`src/rtl/fifo_burst_reader_pkg.sv`:
```
// Shared types and constants for the FIFO burst reader.
//   reader_state_t : burst FSM states
//   *_DEFAULT      : default parameter values for the reader
//   SKID_DEPTH     : skid buffer depth at the default LOG2_SKID
//   skid_depth()   : depth of a skid buffer from its log2 size
package fifo_burst_reader_pkg;

    localparam int unsigned WIDTH_DEFAULT     = 8;
    localparam int unsigned LEN_WIDTH_DEFAULT = 16;
    localparam int unsigned LOG2_SKID_DEFAULT = 2;
    localparam int unsigned SKID_DEPTH        = 2 ** LOG2_SKID_DEFAULT;

    typedef enum logic [1:0] {
        IDLE  = 2'd0,
        RUN   = 2'd1,
        DRAIN = 2'd2
    } reader_state_t;

    function automatic int unsigned skid_depth(input int unsigned log2_depth);
        return 32'd1 << log2_depth;
    endfunction

endpackage

```
`src/rtl/fifobram_interface.sv`:
```
// Read-side connection to a BRAM FIFO.
//   re     : read enable (sink -> FIFO)
//   empty  : FIFO has no words
//   rvalid : rdata valid, one cycle after re
//   rdata  : read word
interface fifobram_interface #(
    parameter int unsigned WIDTH = 8
);
    logic             re;
    logic             empty;
    logic             rvalid;
    logic [WIDTH-1:0] rdata;

    modport fifo_sink (
        output re,
        input  empty,
        input  rvalid,
        input  rdata
    );

    modport fifo_source (
        input  re,
        output empty,
        output rvalid,
        output rdata
    );
endinterface

```
`src/rtl/fifo_burst_reader_skid_buffer.sv`:
```
// Small circular buffer holding words read from the FIFO until downstream
// accepts them.
//   clk, rst_n  : clock, async active-low reset
//   push        : write push_data at the tail
//   pop         : drop the head word
//   head_data   : word at the head
//   occupancy   : number of stored words (0..2**LOG2_SKID)
module skid_buffer #(
    parameter int unsigned WIDTH     = 8,
    parameter int unsigned LOG2_SKID = 2
) (
    input  logic                 clk,
    input  logic                 rst_n,
    input  logic                 push,
    input  logic [WIDTH-1:0]     push_data,
    input  logic                 pop,
    output logic [WIDTH-1:0]     head_data,
    output logic [LOG2_SKID:0]   occupancy
);

    localparam int unsigned DEPTH = 2 ** LOG2_SKID;

    logic [WIDTH-1:0]     mem_q [DEPTH];
    logic [LOG2_SKID-1:0] wr_ptr_q, wr_ptr_d;
    logic [LOG2_SKID-1:0] rd_ptr_q, rd_ptr_d;
    logic [LOG2_SKID:0]   occ_q, occ_d;
    logic                 do_push, do_pop;

    // Pointer and occupancy update; a full buffer only accepts a push alongside a pop
    always_comb begin
        do_pop   = pop && (occ_q != '0);
        do_push  = push && ((occ_q != (LOG2_SKID + 1)'(DEPTH)) || do_pop);
        wr_ptr_d = wr_ptr_q;
        rd_ptr_d = rd_ptr_q;
        occ_d    = occ_q;
        if (do_push) wr_ptr_d = wr_ptr_q + (LOG2_SKID)'(1);
        if (do_pop)  rd_ptr_d = rd_ptr_q + (LOG2_SKID)'(1);
        case ({do_push, do_pop})
            2'b10:   occ_d = occ_q + (LOG2_SKID + 1)'(1);
            2'b01:   occ_d = occ_q - (LOG2_SKID + 1)'(1);
            default: occ_d = occ_q;
        endcase
    end

    always_ff @(posedge clk or negedge rst_n) begin
        if (!rst_n) begin
            wr_ptr_q <= '0;
            rd_ptr_q <= '0;
            occ_q    <= '0;
        end else begin
            wr_ptr_q <= wr_ptr_d;
            rd_ptr_q <= rd_ptr_d;
            occ_q    <= occ_d;
        end
    end

    // Storage needs no reset; occupancy gates every read of it
    always_ff @(posedge clk) begin
        if (do_push) mem_q[wr_ptr_q] <= push_data;
    end

    assign head_data = mem_q[rd_ptr_q];
    assign occupancy = occ_q;

endmodule

```
`src/rtl/fifo_burst_reader.sv`:
```
// Drains exactly `length` words per command from a BRAM FIFO and presents
// them as a valid/ready stream with a last marker.
//   clk, reset         : clock, async active-low reset
//   start, length      : command strobe (IDLE only) and burst length
//   busy, done, error  : command in progress, end-of-burst pulse, sticky
//                        unexpected-rvalid flag
//   access             : FIFO read port (re, empty, rvalid, rdata)
//   out_valid/out_data/out_last/out_ready : output stream
module fifo_burst_reader
    import fifo_burst_reader_pkg::*;
#(
    parameter int unsigned WIDTH     = WIDTH_DEFAULT,
    parameter int unsigned LEN_WIDTH = LEN_WIDTH_DEFAULT,
    parameter int unsigned LOG2_SKID = LOG2_SKID_DEFAULT
) (
    input  logic                 clk,
    input  logic                 reset,
    input  logic                 start,
    input  logic [LEN_WIDTH-1:0] length,
    output logic                 busy,
    output logic                 done,
    output logic                 error,
    fifobram_interface.fifo_sink access,
    output logic                 out_valid,
    output logic [WIDTH-1:0]     out_data,
    output logic                 out_last,
    input  logic                 out_ready
);

    localparam int unsigned DEPTH = skid_depth(LOG2_SKID);
    localparam int unsigned CW    = LOG2_SKID + 2;

    reader_state_t        state_q, state_d;
    logic [LEN_WIDTH-1:0] len_q, len_d;
    logic [LEN_WIDTH-1:0] issued_q, issued_d;
    logic [LEN_WIDTH-1:0] delivered_q, delivered_d;
    logic                 inflight_q, inflight_d;
    logic                 busy_q, busy_d;
    logic                 done_q, done_d;
    logic                 error_q, error_d;

    logic                 re_c, push_c, pop_c, credit_ok_c;
    logic [LOG2_SKID:0]   occupancy;

    skid_buffer #(
        .WIDTH     (WIDTH),
        .LOG2_SKID (LOG2_SKID)
    ) u_skid (
        .clk       (clk),
        .rst_n     (reset),
        .push      (push_c),
        .push_data (access.rdata),
        .pop       (pop_c),
        .head_data (out_data),
        .occupancy (occupancy)
    );

    // Read issue: a read is only launched if its word is guaranteed a skid slot
    always_comb begin
        credit_ok_c = (CW'(occupancy) + CW'(inflight_q)) < CW'(DEPTH);
        re_c        = (state_q == RUN) && !access.empty
                      && (issued_q != len_q) && credit_ok_c;
        push_c      = access.rvalid && inflight_q;
        pop_c       = out_valid && out_ready;
    end

    // Burst FSM and counters
    always_comb begin
        state_d     = state_q;
        len_d       = len_q;
        issued_d    = issued_q;
        delivered_d = delivered_q;
        inflight_d  = re_c;
        busy_d      = busy_q;
        done_d      = 1'b0;
        error_d     = error_q | (access.rvalid & ~inflight_q);

        if (pop_c) delivered_d = delivered_q + LEN_WIDTH'(1);

        unique case (state_q)
            IDLE: begin
                if (start) begin
                    if (length != '0) begin
                        len_d       = length;
                        issued_d    = '0;
                        delivered_d = '0;
                        busy_d      = 1'b1;
                        state_d     = RUN;
                    end else begin
                        done_d = 1'b1;
                    end
                end
            end
            RUN: begin
                if (re_c) issued_d = issued_q + LEN_WIDTH'(1);
                if (issued_d == len_q) state_d = DRAIN;
            end
            DRAIN: begin
                // Finish in the cycle of the final handshake so done follows it directly
                if (delivered_d == len_q) begin
                    done_d  = 1'b1;
                    busy_d  = 1'b0;
                    state_d = IDLE;
                end
            end
            default: state_d = IDLE;
        endcase
    end

    always_ff @(posedge clk or negedge reset) begin
        if (!reset) begin
            state_q     <= IDLE;
            len_q       <= '0;
            issued_q    <= '0;
            delivered_q <= '0;
            inflight_q  <= 1'b0;
            busy_q      <= 1'b0;
            done_q      <= 1'b0;
            error_q     <= 1'b0;
        end else begin
            state_q     <= state_d;
            len_q       <= len_d;
            issued_q    <= issued_d;
            delivered_q <= delivered_d;
            inflight_q  <= inflight_d;
            busy_q      <= busy_d;
            done_q      <= done_d;
            error_q     <= error_d;
        end
    end

    assign access.re = re_c;
    assign busy      = busy_q;
    assign done      = done_q;
    assign error     = error_q;
    assign out_valid = (occupancy != '0);
    assign out_last  = out_valid && (delivered_q == (len_q - LEN_WIDTH'(1)));

endmodule

```
`src/flat_wrapper.sv`:
```
// flat-port wrapper written by rule: the top's interface ports become plain ports
module fifo_burst_reader_flat import fifo_burst_reader_pkg::*;
#(
    parameter int unsigned WIDTH     = WIDTH_DEFAULT,
    parameter int unsigned LEN_WIDTH = LEN_WIDTH_DEFAULT,
    parameter int unsigned LOG2_SKID = LOG2_SKID_DEFAULT
)
  (clk, reset, start, length, busy, done, error, out_valid, out_data, out_last, out_ready, access_re, access_empty, access_rvalid, access_rdata);
  fifobram_interface #(.WIDTH(WIDTH)) access_i ();
  input  logic clk;
  input  logic reset;
  input  logic start;
  input  logic [LEN_WIDTH-1:0] length;
  output logic busy;
  output logic done;
  output logic error;
  output logic out_valid;
  output logic [WIDTH-1:0] out_data;
  output logic out_last;
  input  logic out_ready;
  output wire logic [$bits(access_i.re)-1:0] access_re;
  input wire logic [$bits(access_i.empty)-1:0] access_empty;
  input wire logic [$bits(access_i.rvalid)-1:0] access_rvalid;
  input wire logic [$bits(access_i.rdata)-1:0] access_rdata;
  assign access_re = access_i.re;
  assign access_i.empty = access_empty;
  assign access_i.rvalid = access_rvalid;
  assign access_i.rdata = access_rdata;
  fifo_burst_reader #(.WIDTH(WIDTH), .LEN_WIDTH(LEN_WIDTH), .LOG2_SKID(LOG2_SKID)) u_core (.clk(clk), .reset(reset), .start(start), .length(length), .busy(busy), .done(done), .error(error), .access(access_i), .out_valid(out_valid), .out_data(out_data), .out_last(out_last), .out_ready(out_ready));
endmodule
```
`config.mk`:
```
export PLATFORM = asap7
export DESIGN_NAME = fifo_burst_reader_flat
export DESIGN_NICKNAME = d
export VERILOG_FILES = /design/src/rtl/fifo_burst_reader_pkg.sv /design/src/rtl/fifobram_interface.sv /design/src/rtl/fifo_burst_reader_skid_buffer.sv /design/src/rtl/fifo_burst_reader.sv /design/src/flat_wrapper.sv
export SDC_FILE = /design/constraint.sdc
export NUM_CORES = 1
export LEC_CHECK = 0
export ABC_AREA = 0
export BUFFER_PORTS_ARGS = -buffer_cell BUFx2_ASAP7_75t_R
export CAP_MARGIN = 20
export CORE_UTILIZATION = 23
export CORNER = BC
export CTS_CLUSTER_SIZE = 24
export DETAILED_ROUTE_END_ITERATION = 10
export SYNTH_ARGS = -nofsm -noshare
export SYNTH_HDL_FRONTEND = slang
export SYNTH_SLANG_ARGS = --single-unit
```
`constraint.sdc`:
```
# times in ps, capacitances in fF
create_clock -name clk -period 480 [get_ports clk]
set_input_delay 48 -clock clk [delete_from_list [all_inputs] [get_ports clk]]
set_output_delay 48 -clock clk [all_outputs]
set_load 0.5 [all_outputs]
```
-- Word level (Yosys, flattened, before mapping)
Memories as Yosys holds them, arrays and structs flattened.
Cells that the tools add are included.
- register bits: 61
- RAM bits: 32
- input port bits: 30
- output and inout port bits: 14
- memories kept: 1
- memories (name ; words ; width ; rd ports ; clocked after Yosys merged registers in ; write ports ; RTL line ; source):
    u_core.u_skid.mem_q ; 4 ; 8 ; 1 ; 0 ; 1 ; fifo_burst_reader_skid_buffer.sv:23 ; logic [WIDTH-1:0] mem_q [DEPTH];
- add/subtract/negate cells: 8
- $lt $le $gt $ge: 1
- eq/ne operators: 13
- muxes and demuxes: 25
- bitwise logic cells: 3
- reductions and logical operators: 20
- operator list (kind ; number):
    $mux 16 ; 8
    $eq 16x16->1 ; 3
    $add 16x1->16 const B ; 2
    $pmux 16 s2 ; 1
    $ne 16x16->1 ; 1
    $reduce_bool 16->1 ; 1
    $sub 16x1->16 const B ; 1
    $logic_and 1x1->1 ; 8
    $mux 1 ; 8
    $mux 2 ; 4
    $reduce_and 4->1 ; 2
    $pmux 2 s3 ; 1
    $pmux 3 s2 ; 1
    $reduce_and 3->1 ; 2
    $reduce_bool 2->1 ; 3
    $add 2x1->2 const B ; 2
    $add 3x1->4 ; 1
    $eq 2x1->1 const B ; 2
    $eq 2x2->1 const B ; 2
    $lt 4x3->1 const B ; 1
    $ne 2x1->1 const B ; 2
    $ne 2x2->1 const B ; 2
    $pmux 1 s2 ; 2
    $add 3x1->3 const B ; 1
    other kinds (9) ; 9

-- Depth between registers and ports, before layout
Gate-level depths: netlist of run 1.
- depth after elaboration: 9
- gate-level depth with buffers: 12

-- By module
Synthesis of run 1 repeated with hierarchy kept, for this count alone.
- cell total of the unflattened synthesis: 675
- area, all modules: 90.279 um^2
- modules (own cells, without submodules) (module ; instances ; cells an instance ; area an instance (um^2)):
    fifo_burst_reader ; 1 ; 464 ; 62.432
    skid_buffer ; 1 ; 211 ; 27.848

-- Worst setup path after synthesis of run 1
Ideal clock, no wire load.
- path kind: input port to flip-flop
- start point: input port out_ready
- end point: register u_core.state_q[1]
- arrival time: 302.4 ps
- slack: 163.0 ps
- stages: 11
- path buffers: 2
- cells stage by stage: BUFx3 > INVx1 > OR5x1 > BUFx3 > OR5x1 > OR5x1 > XNOR2x1 > AND2x4 > NAND3x2 > AND3x1 > AO21x2
- cells in the longest elaborated chain, start to end: 5
- RTL lines (element ; RTL line ; source):
    from (decl) ; flat_wrapper.sv:20 ; input logic out_ready;
    $logic_and 1x1->1 ; fifo_burst_reader.sv:64 ; pop_c = out_valid && out_ready;
    $mux 16 ; fifo_burst_reader.sv:78 ; if (pop_c) delivered_d = delivered_q + LEN_WIDTH'(1);
    $eq 16x16->1 ; fifo_burst_reader.sv:100 ; if (delivered_d == len_q) begin
    $ne 2x1->1 (no line) ; - ;
    $reduce_and 4->1 (no line) ; - ;
    to (signal assigned) ; fifo_burst_reader.sv:121 ; state_q <= state_d;
    to (decl) ; fifo_burst_reader.sv:33 ; reader_state_t state_q, state_d;
Every way passes these cells.
A chain may end at the register's enable or synchronous reset.

-- Final worst setup path of run 1
- start point: register u_core.len_q[0]
- end point: output port out_last
- cells in the longest elaborated chain, start to end: 3
- RTL lines (element ; RTL line ; source):
    from (decl) ; fifo_burst_reader.sv:34 ; logic [LEN_WIDTH-1:0] len_q, len_d;
    from (signal assigned) ; fifo_burst_reader.sv:122 ; len_q <= len_d;
    $sub 16x1->16 ; fifo_burst_reader.sv:137 ; assign out_last = out_valid && (delivered_q == (len_q - LEN_WIDTH'(1)));
    $eq 16x16->1 ; fifo_burst_reader.sv:137 ;
    $logic_and 1x1->1 ; fifo_burst_reader.sv:137 ;
    to (decl) ; flat_wrapper.sv:19 ; output logic out_last;
Every way passes these cells.

==> results by group, run 1 <==
Global route
  • Pin count of the biggest net entering global routing: between 60 and 70
  • Aggregate global-route resource usage: between 4 and 5%
  • Vias in the first global route: between 5k and 6k
  • GRT Residual Overflow: 0
  • First-pass GRT wire length: 2680 um

Clocking
  • CTS max path bufs: 2
  • Htree depth: 3
  • Post-cts sizing count: 0
  • CTS Sinks: 93
  • Worst-path clk slew: approximately 23 ps
  • Post-CTS setup repair buffer count: 0
  • CTS tree: done
  • Clock latency on the worst-skew pair: 52 ps
  • Root Buffer: BUFx4
  • Cts hold-fix bufs: 0
  • CTS Buf Count: 9

Die
  • Core Area: 370 um^2
  • I/O pin count: 44
  • Row count: between 70 and 80
  • Initial Util: around 23%
  • Die area: approximately 450 um^2
  • Die height: approximately 21 um
  • Chip width: 21.3 um

Min path
  • Worst hold path type: input port to flop
  • Hold Startpoint: length[14]
  • Hold Crit Depth: 2
  • Hold EP: u_core.len_q[14]

Power and ir drop
  • Leak: approximately 55 nW
  • VDD IR max: about 3.3 mV
  • Pwr/cell area: 14600 nW/um^2
  • Power Total: roughly 1.4 mW

Synthesis
  • Sequential-to-total area share from yosys stat: 37.8%
  • Mapped Cells: approximately 650
  • Syn. warnings: 1
  • Distinct cells, synth: 37
  • #FFs+latches synth: 93
  • Post-Syn Area: approximately 86 um^2
  • Avg Inst Size Synth: approximately 0.13 um^2

Worst setup path
  • Worst flop-to-flop path endpoint: u_core.state_q[1]
  • Setup crit end kind: primary output
  • Worst R2R Start: u_core.u_skid.occupancy[0]
  • Crit path DAT: 362 ps
  • CP max FO: 10
  • WS Path Type: flop to primary output
  • R2r worst-path depth: 9
  • Worst R2R Setup Slack: between 100 and 150 ps
  • Setup crit start: u_core.len_q[0]
  • CP startpoint kind: flop
  • Worst path required time: ~430 ps

Routing
  • Via/cell ratio: between 6 and 7
  • M4 Wirelength: ~130 um
  • DRC viols: 0
  • M3 routed WL: ~770 um
  • Wire per inst: around 1.9 um
  • Post-route ant nets: 0
  • DR pass1 iterations: 4
  • WL M2: approximately 770 um
  • Vias: 5812
  • WL final: around 1700 um
  • Number of DRC markers in iteration 0: 120

Timing
  • Peak Freq: 2440 MHz
  • Clock skew: approximately 3.7 ps
  • Final WS setup: between 70 and 80 ps
  • Setup violators final: 0
  • Worst slew margin: 28.3%
  • Fin. Hold Viols: 0
  • Fin. max-slew vios: 0
  • RSZ-0062 raised after global routing: false
  • Final setup TNS: 0 ps
  • Fin crit period: ~400 ps
  • Worst slew pin tran: between 200 and 250 ps
  • Period utilization: between 80% and 90%

Layout
  • Antenna cells: 0
  • Fillers: about 1.6k
  • Final instance area: a little under 100 um^2
  • Area of the multi-input gates: around 48 um^2
  • Fin nets: 758
  • Share of cells above drive strength 1: around a quarter
  • Seq. cell area: 32.5 um^2
  • Area Overhead vs Synth: 12.0%

Place
  • Post-DP Area: approximately 93 um^2
  • Gp weighted congestion: 0.563
  • Dpl hpwl: between 1000 and 1500 um
  • I/O Buffers: 43
  • Setup WS pre-CTS: approximately 130 ps

Flow run
  • Max Cap Viol: 0

Outcome
  • Run status: finished clean
-- synth_stat cells --
cell | number | area, um^2
AO21x1 | 93 | 8.14
NOR2x1 | 69 | 6.04
DFFASRHQNx1 | 61 | 23.1
INVx1 | 60 | 2.62
XNOR2x2 | 48 | 7.70
AND3x1 | 43 | 3.76
NAND2x1 | 36 | 3.15
DFFHQNx1 | 32 | 9.33
BUFx2 | 28 | 2.04
OR3x1 | 25 | 2.19
AND2x2 | 21 | 1.84
OA21x2 | 20 | 2.04
XOR2x2 | 15 | 2.41
AND4x1 | 14 | 1.43
OR4x1 | 12 | 1.22
OA211x2 | 11 | 1.28
OR5x1 | 10 | 1.17
OAI21x1 | 7 | 0.816
OR2x2 | 7 | 0.612
AND5x1 | 5 | 0.583
NAND3x1 | 4 | 0.642
NOR3x1 | 4 | 0.642
BUFx3 | 3 | 0.262
AO221x1 | 2 | 0.292
AO22x1 | 2 | 0.262
AO32x1 | 2 | 0.233
AOI21x1 | 2 | 0.233
BUFx4f | 2 | 0.233
BUFx6f | 2 | 0.292
AND2x4 | 1 | 0.146
AO21x2 | 1 | 0.102
AOI211x1 | 1 | 0.175
AOI22x1 | 1 | 0.146
NAND3x2 | 1 | 0.292
OA22x2 | 1 | 0.146
TIEHIx1 | 1 | 0.0437
XNOR2x1 | 1 | 0.175
-- kinds of logic (layout without fill, tap and decap cells) --
kind of cell / count (synthesis) / after routing / share of synthesized area, %
AND/OR/NAND/NOR: 252 / 252 / 27.6
flip-flops: 93 / 93 / 37.8
other: 1 / 61 / 0.0510
buffers and inverters: 95 / 120 / 6.36
XOR/XNOR: 64 / 64 / 12.0
AO/OA/AOI/OAI: 143 / 143 / 16.2
-- how the worst max path moves through the flow --
stage	cells after the start	slack (ps)	endpoint
2_1_floorplan	11	163	u_core.state_q[1]
3_3_place_gp	9	134	out_last
3_5_place_dp	9	130	out_last
4_1_cts	9	70	out_last
5_1_grt	9	59	out_last
6_report	9	70	out_last
-- critical path, cell delays in order, from the launching register on --
cell and delay, ps:
DFFASRHQNx1 71, AND4x1 36, AND3x1 28, AND3x1 28
AND3x1 28, AND3x1 26, XNOR2x2 23, AND4x1 22
AND5x1 30, BUFx2 14
-- final cells by class --
class,instances,area share [%]
multi-input combinational,459,49.8
sequential,93,33.8
tap,142,4.31
timing repair buffer,44,3.35
clock buffer,13,2.78
tie,61,2.78
inverter,60,2.73
clock inverter,3,0.501
-- cells in the final DEF (no fill, tap or decap), types with 2 or more instances in the layout --
cell type,n
AO21x1,93
NOR2x1,69
DFFASRHQNx1,61
TIEHIx1,61
INVx1,60
XNOR2x2,48
AND3x1,43
BUFx2,43
NAND2x1,36
DFFHQNx1,32
OR3x1,25
AND2x2,21
OA21x2,20
XOR2x2,15
AND4x1,14
OR4x1,12
OA211x2,11
OR5x1,10
BUFx4,9
OR2x2,7
OAI21x1,7
AND5x1,5
NAND3x1,4
NOR3x1,4
BUFx24,4
AO32x1,2
AO22x1,2
AOI21x1,2
AO221x1,2
-- where the power goes --
part | switching (mW) | internal [mW]
clock network | 0.114 | 0.160
logic | 0.231 | 0.348
registers | 0.134 | 0.419
total | 0.479 | 0.927
-- metal layers --
layer,track usage [%],vias to the layer above,share of wire (%)
M1,-,2289,-
M2,11.5,3283,45
M3,8.37,216,45
M4,1.66,24,7.8
M5,0.835,0,1.4
M6,0,0,0
M7,0,-,0
-- stage by stage --
stage | hold slack, ps | instances | utilization (%)
floorplan | 31.1 | 708 | -
global placement | 46.0 | 859 | 25.2
detailed placement | 45.8 | 859 | 25.2
CTS | 4.35 | 875 | 26.0
global route | 3.79 | 875 | 26.0
finish | 7.54 | 875 | 26.0
-- sequential cells by signal, indices dropped and copies added, names as in the netlist --
register / cells
u_core.u_skid.rd_ptr_q: 2
u_core.u_skid.wr_ptr_q: 2
u_core.error: 1
u_core.state_q: 2
u_core.len_q: 16
u_core.issued_q: 16
u_core.busy: 1
u_core.delivered_q: 16
u_core.u_skid.mem_q: 32
u_core.done: 1
u_core.inflight_q: 1
u_core.u_skid.occupancy: 3
Power figures use the tool's default switching activity.
==> inputs of run 2 (changes only) <==
--- a/config.mk
+++ b/config.mk
@@ -10,6 +10,7 @@
 export CAP_MARGIN = 20
 export CORE_UTILIZATION = 23
 export CORNER = BC
+export CTS_BUF_LIST = BUFx4_ASAP7_75t_R
 export CTS_CLUSTER_SIZE = 24
 export DETAILED_ROUTE_END_ITERATION = 10
 export SYNTH_ARGS = -nofsm -noshare
==> run 2 against run 1 <==
  * Clock power down 38%
  * Sequential share of layout area up 0.50 points
  * Worst setup slack worse by 0.58 ps
  * Final area down 1.5%
  * Combinational power about the same
  * Critical endpoint unchanged
  * Highest routed layer unchanged
==> results by group, run 2 (synthesized netlist as in run 1, its figures left out) <==
Outcome
  • Run status: finished clean

Power and ir drop
  • Pwr/cell area: 13700 nW/um^2 (-6.0%)
  • VDD IR max: 3.00 mV (-8.8%)
  • Leak: 53.4 nW (-2.8%)

Timing
  • Setup violators final: 0 (unchanged)
  • Fin crit period: 410 ps (+0.585 ps)
  • Fin. max-slew vios: 0 (unchanged)
  • Worst slew margin: 28.5% (+0.16 points)
  • RSZ-0062 raised after global routing: false
  • Peak Freq: 2440 MHz (-0.14%)
  • Clock skew: 3.86 ps (+0.116 ps)
  • Period utilization: 85.5% (+0.12 points)
  • Worst slew pin tran: 229 ps (-0.516 ps)
  • Final setup TNS: 0 ps (unchanged)
  • Fin. Hold Viols: 0 (unchanged)

Routing
  • DRC viols: 0 (unchanged)
  • Vias: 5859 (+0.81%)
  • WL final: 1700 um (-0.18%)
  • Via/cell ratio: 6.70 (+0.81%)
  • Wire per inst: 1.94 um (-0.18%)
  • Number of DRC markers in iteration 0: 134 (+12%)
  • DR pass1 iterations: 3 (-1)
  • Post-route ant nets: 0 (unchanged)

Worst setup path
  • CP max FO: 10 (unchanged)
  • R2r worst-path depth: 9 (unchanged)
  • Delay-heaviest family, CP: simple AND/OR/NAND/NOR gates
  • Peak per-stage delay on the critical path: 72 ps (about the same)
  • Crit path DAT: 362 ps (about the same)
  • Slowest CP cell: DFFASRHQNx1
  • WS Path Type: flop to primary output
  • Stages on the worst setup path: 9 (unchanged)
  • Worst path required time: 432 ps (about the same)
  • CP startpoint kind: flop
  • Critical path buffers and inverters: 1 (unchanged)
  • Setup crit end kind: primary output
  • Worst R2R Start: u_core.u_skid.occupancy[0]
  • Setup crit start: u_core.len_q[0]
  • Critical Path Most Common Cell: AND3x1
  • Crit-path cells: AND4x1, AND3x1, AND3x1, AND3x1, AND3x1, XNOR2x2, AND4x1, AND5x1, BUFx2

Min path
  • Hold Crit Depth: 2 (unchanged)
  • Hold Startpoint: length[12]
  • Worst hold path type: input port to flop

Global route
  • Pin count of the biggest net entering global routing: 62 (unchanged)
  • First-pass GRT wire length: 2670 um (-0.11%)
  • GRT Residual Overflow: 0 (unchanged)
  • Vias in the first global route: 5203 (-0.038%)
  • Aggregate global-route resource usage: 4.55% (-0.0060 points)

Layout
  • Most frequent cells in the layout: 93 x AO21x1, 69 x NOR2x1, 61 x DFFASRHQNx1, 61 x TIEHIx1, 60 x INVx1
  • Max reg flops: 32 (unchanged)
  • Area Overhead vs Synth: 10.4%
  • Util after Layout: 25.6% (-0.38 points)
  • Most common library cell in the layout ignoring fill and taps: AO21x1
  • Antenna cells: 0 (unchanged)
  • Final instance area: 94.7 um^2 (-1.5%)
  • Biggest register: u_core.u_skid.mem_q
  • Share of cells above drive strength 1: 25.4% (unchanged)
  • Fin nets: 758 (unchanged)

Die
  • Die height: 21.3 um (unchanged)
  • Initial Util: 23.2% (unchanged)
  • Core Area: 370 um^2 (unchanged)
  • I/O pin count: 44 (unchanged)
  • Die area: 454 um^2 (unchanged)
  • Chip width: 21.3 um (unchanged)
  • Row count: 71 (unchanged)

Clocking
  • Htree depth: 3 (unchanged)
  • Post-CTS setup repair buffer count: 0 (unchanged)
  • Worst-path clk slew: 24 ps (about the same)
  • Cts hold-fix bufs: 0 (unchanged)
  • Post-cts sizing count: 0 (unchanged)
  • CTS tree: done
  • CTS Sinks: 93 (unchanged)
  • CTS Buf Count: 9 (unchanged)
  • Clock latency on the worst-skew pair: 52 ps (about the same)
  • Root Buffer: BUFx4
  • CTS max path bufs: 2 (unchanged)

Place
  • Dpl hpwl: 1240 um (unchanged)
  • Post-DP Area: 93.0 um^2 (unchanged)
  • Gp weighted congestion: 0.563 (unchanged)
  • I/O Buffers: 43 (unchanged)

Flow run
  • Max Cap Viol: 0 (unchanged)
run 2: changes by cell type in the layout (fill, tap and decap cells not counted):
cell	before	now
BUFx24	4	0
INVx4	1	5
run 2: worst reg2reg max path, stage delays in order (launching register included):
cell and delay [ps]:
DFFASRHQNx1 64, AND3x1 35, OR5x1 59, OR5x1 51
OR5x1 46, XNOR2x1 20, AND2x4 16, NAND3x2 14
AND3x1 19, AO21x2 12
run 2: power by group:
group	internal (mW)	switching, mW	total (mW)
clock network	0.0549	0.114	0.169
logic	0.348	0.231	0.579
registers	0.419	0.135	0.554
total	0.822	0.480	1.30
run 2: path summary, 6_finish.rpt:
check,slack [ps],endpoint
min reg2reg,47,u_core.u_skid.mem_q[2][0]
max in group asynchronous,394,u_core.error
min in group asynchronous,30,u_core.delivered_q[12]
max,70,out_last
max reg2reg,132,u_core.state_q[1]
min,7,u_core.len_q[12]
run 2: stage by stage:
step	setup WS, ps	power [mW]	instances	hold slack [ps]
finish	69.8	1.30	875	7.37
global route	59.1	1.35	875	3.91
CTS	70.7	1.31	875	5.21
detailed placement	130	1.14	859	45.8
global placement	134	1.14	859	46.0
floorplan	163	1.08	708	31.1
run 2: area by class of cell:
type / count / area, um^2
multi-input combinational: 459 / 47.9
sequential: 93 / 32.5
tie: 61 / 2.67
clock inverter: 7 / 0.831
fill: 1651 / 275
clock buffer: 9 / 0.919
timing repair buffer: 44 / 3.22
inverter: 60 / 2.62
tap: 142 / 4.14
run 2: metal layers:
layer | part of all wire (%) | global-route usage (%) | vias up | wire [um]
M1 | - | - | 2289 | -
M2 | 46 | 11.5 | 3326 | 775
M3 | 46 | 8.36 | 219 | 774
M4 | 7.4 | 1.66 | 25 | 125
M5 | 1.4 | 0.808 | 0 | 23
M6 | 0 | 0 | 0 | 0
M7 | 0 | 0 | - | 0
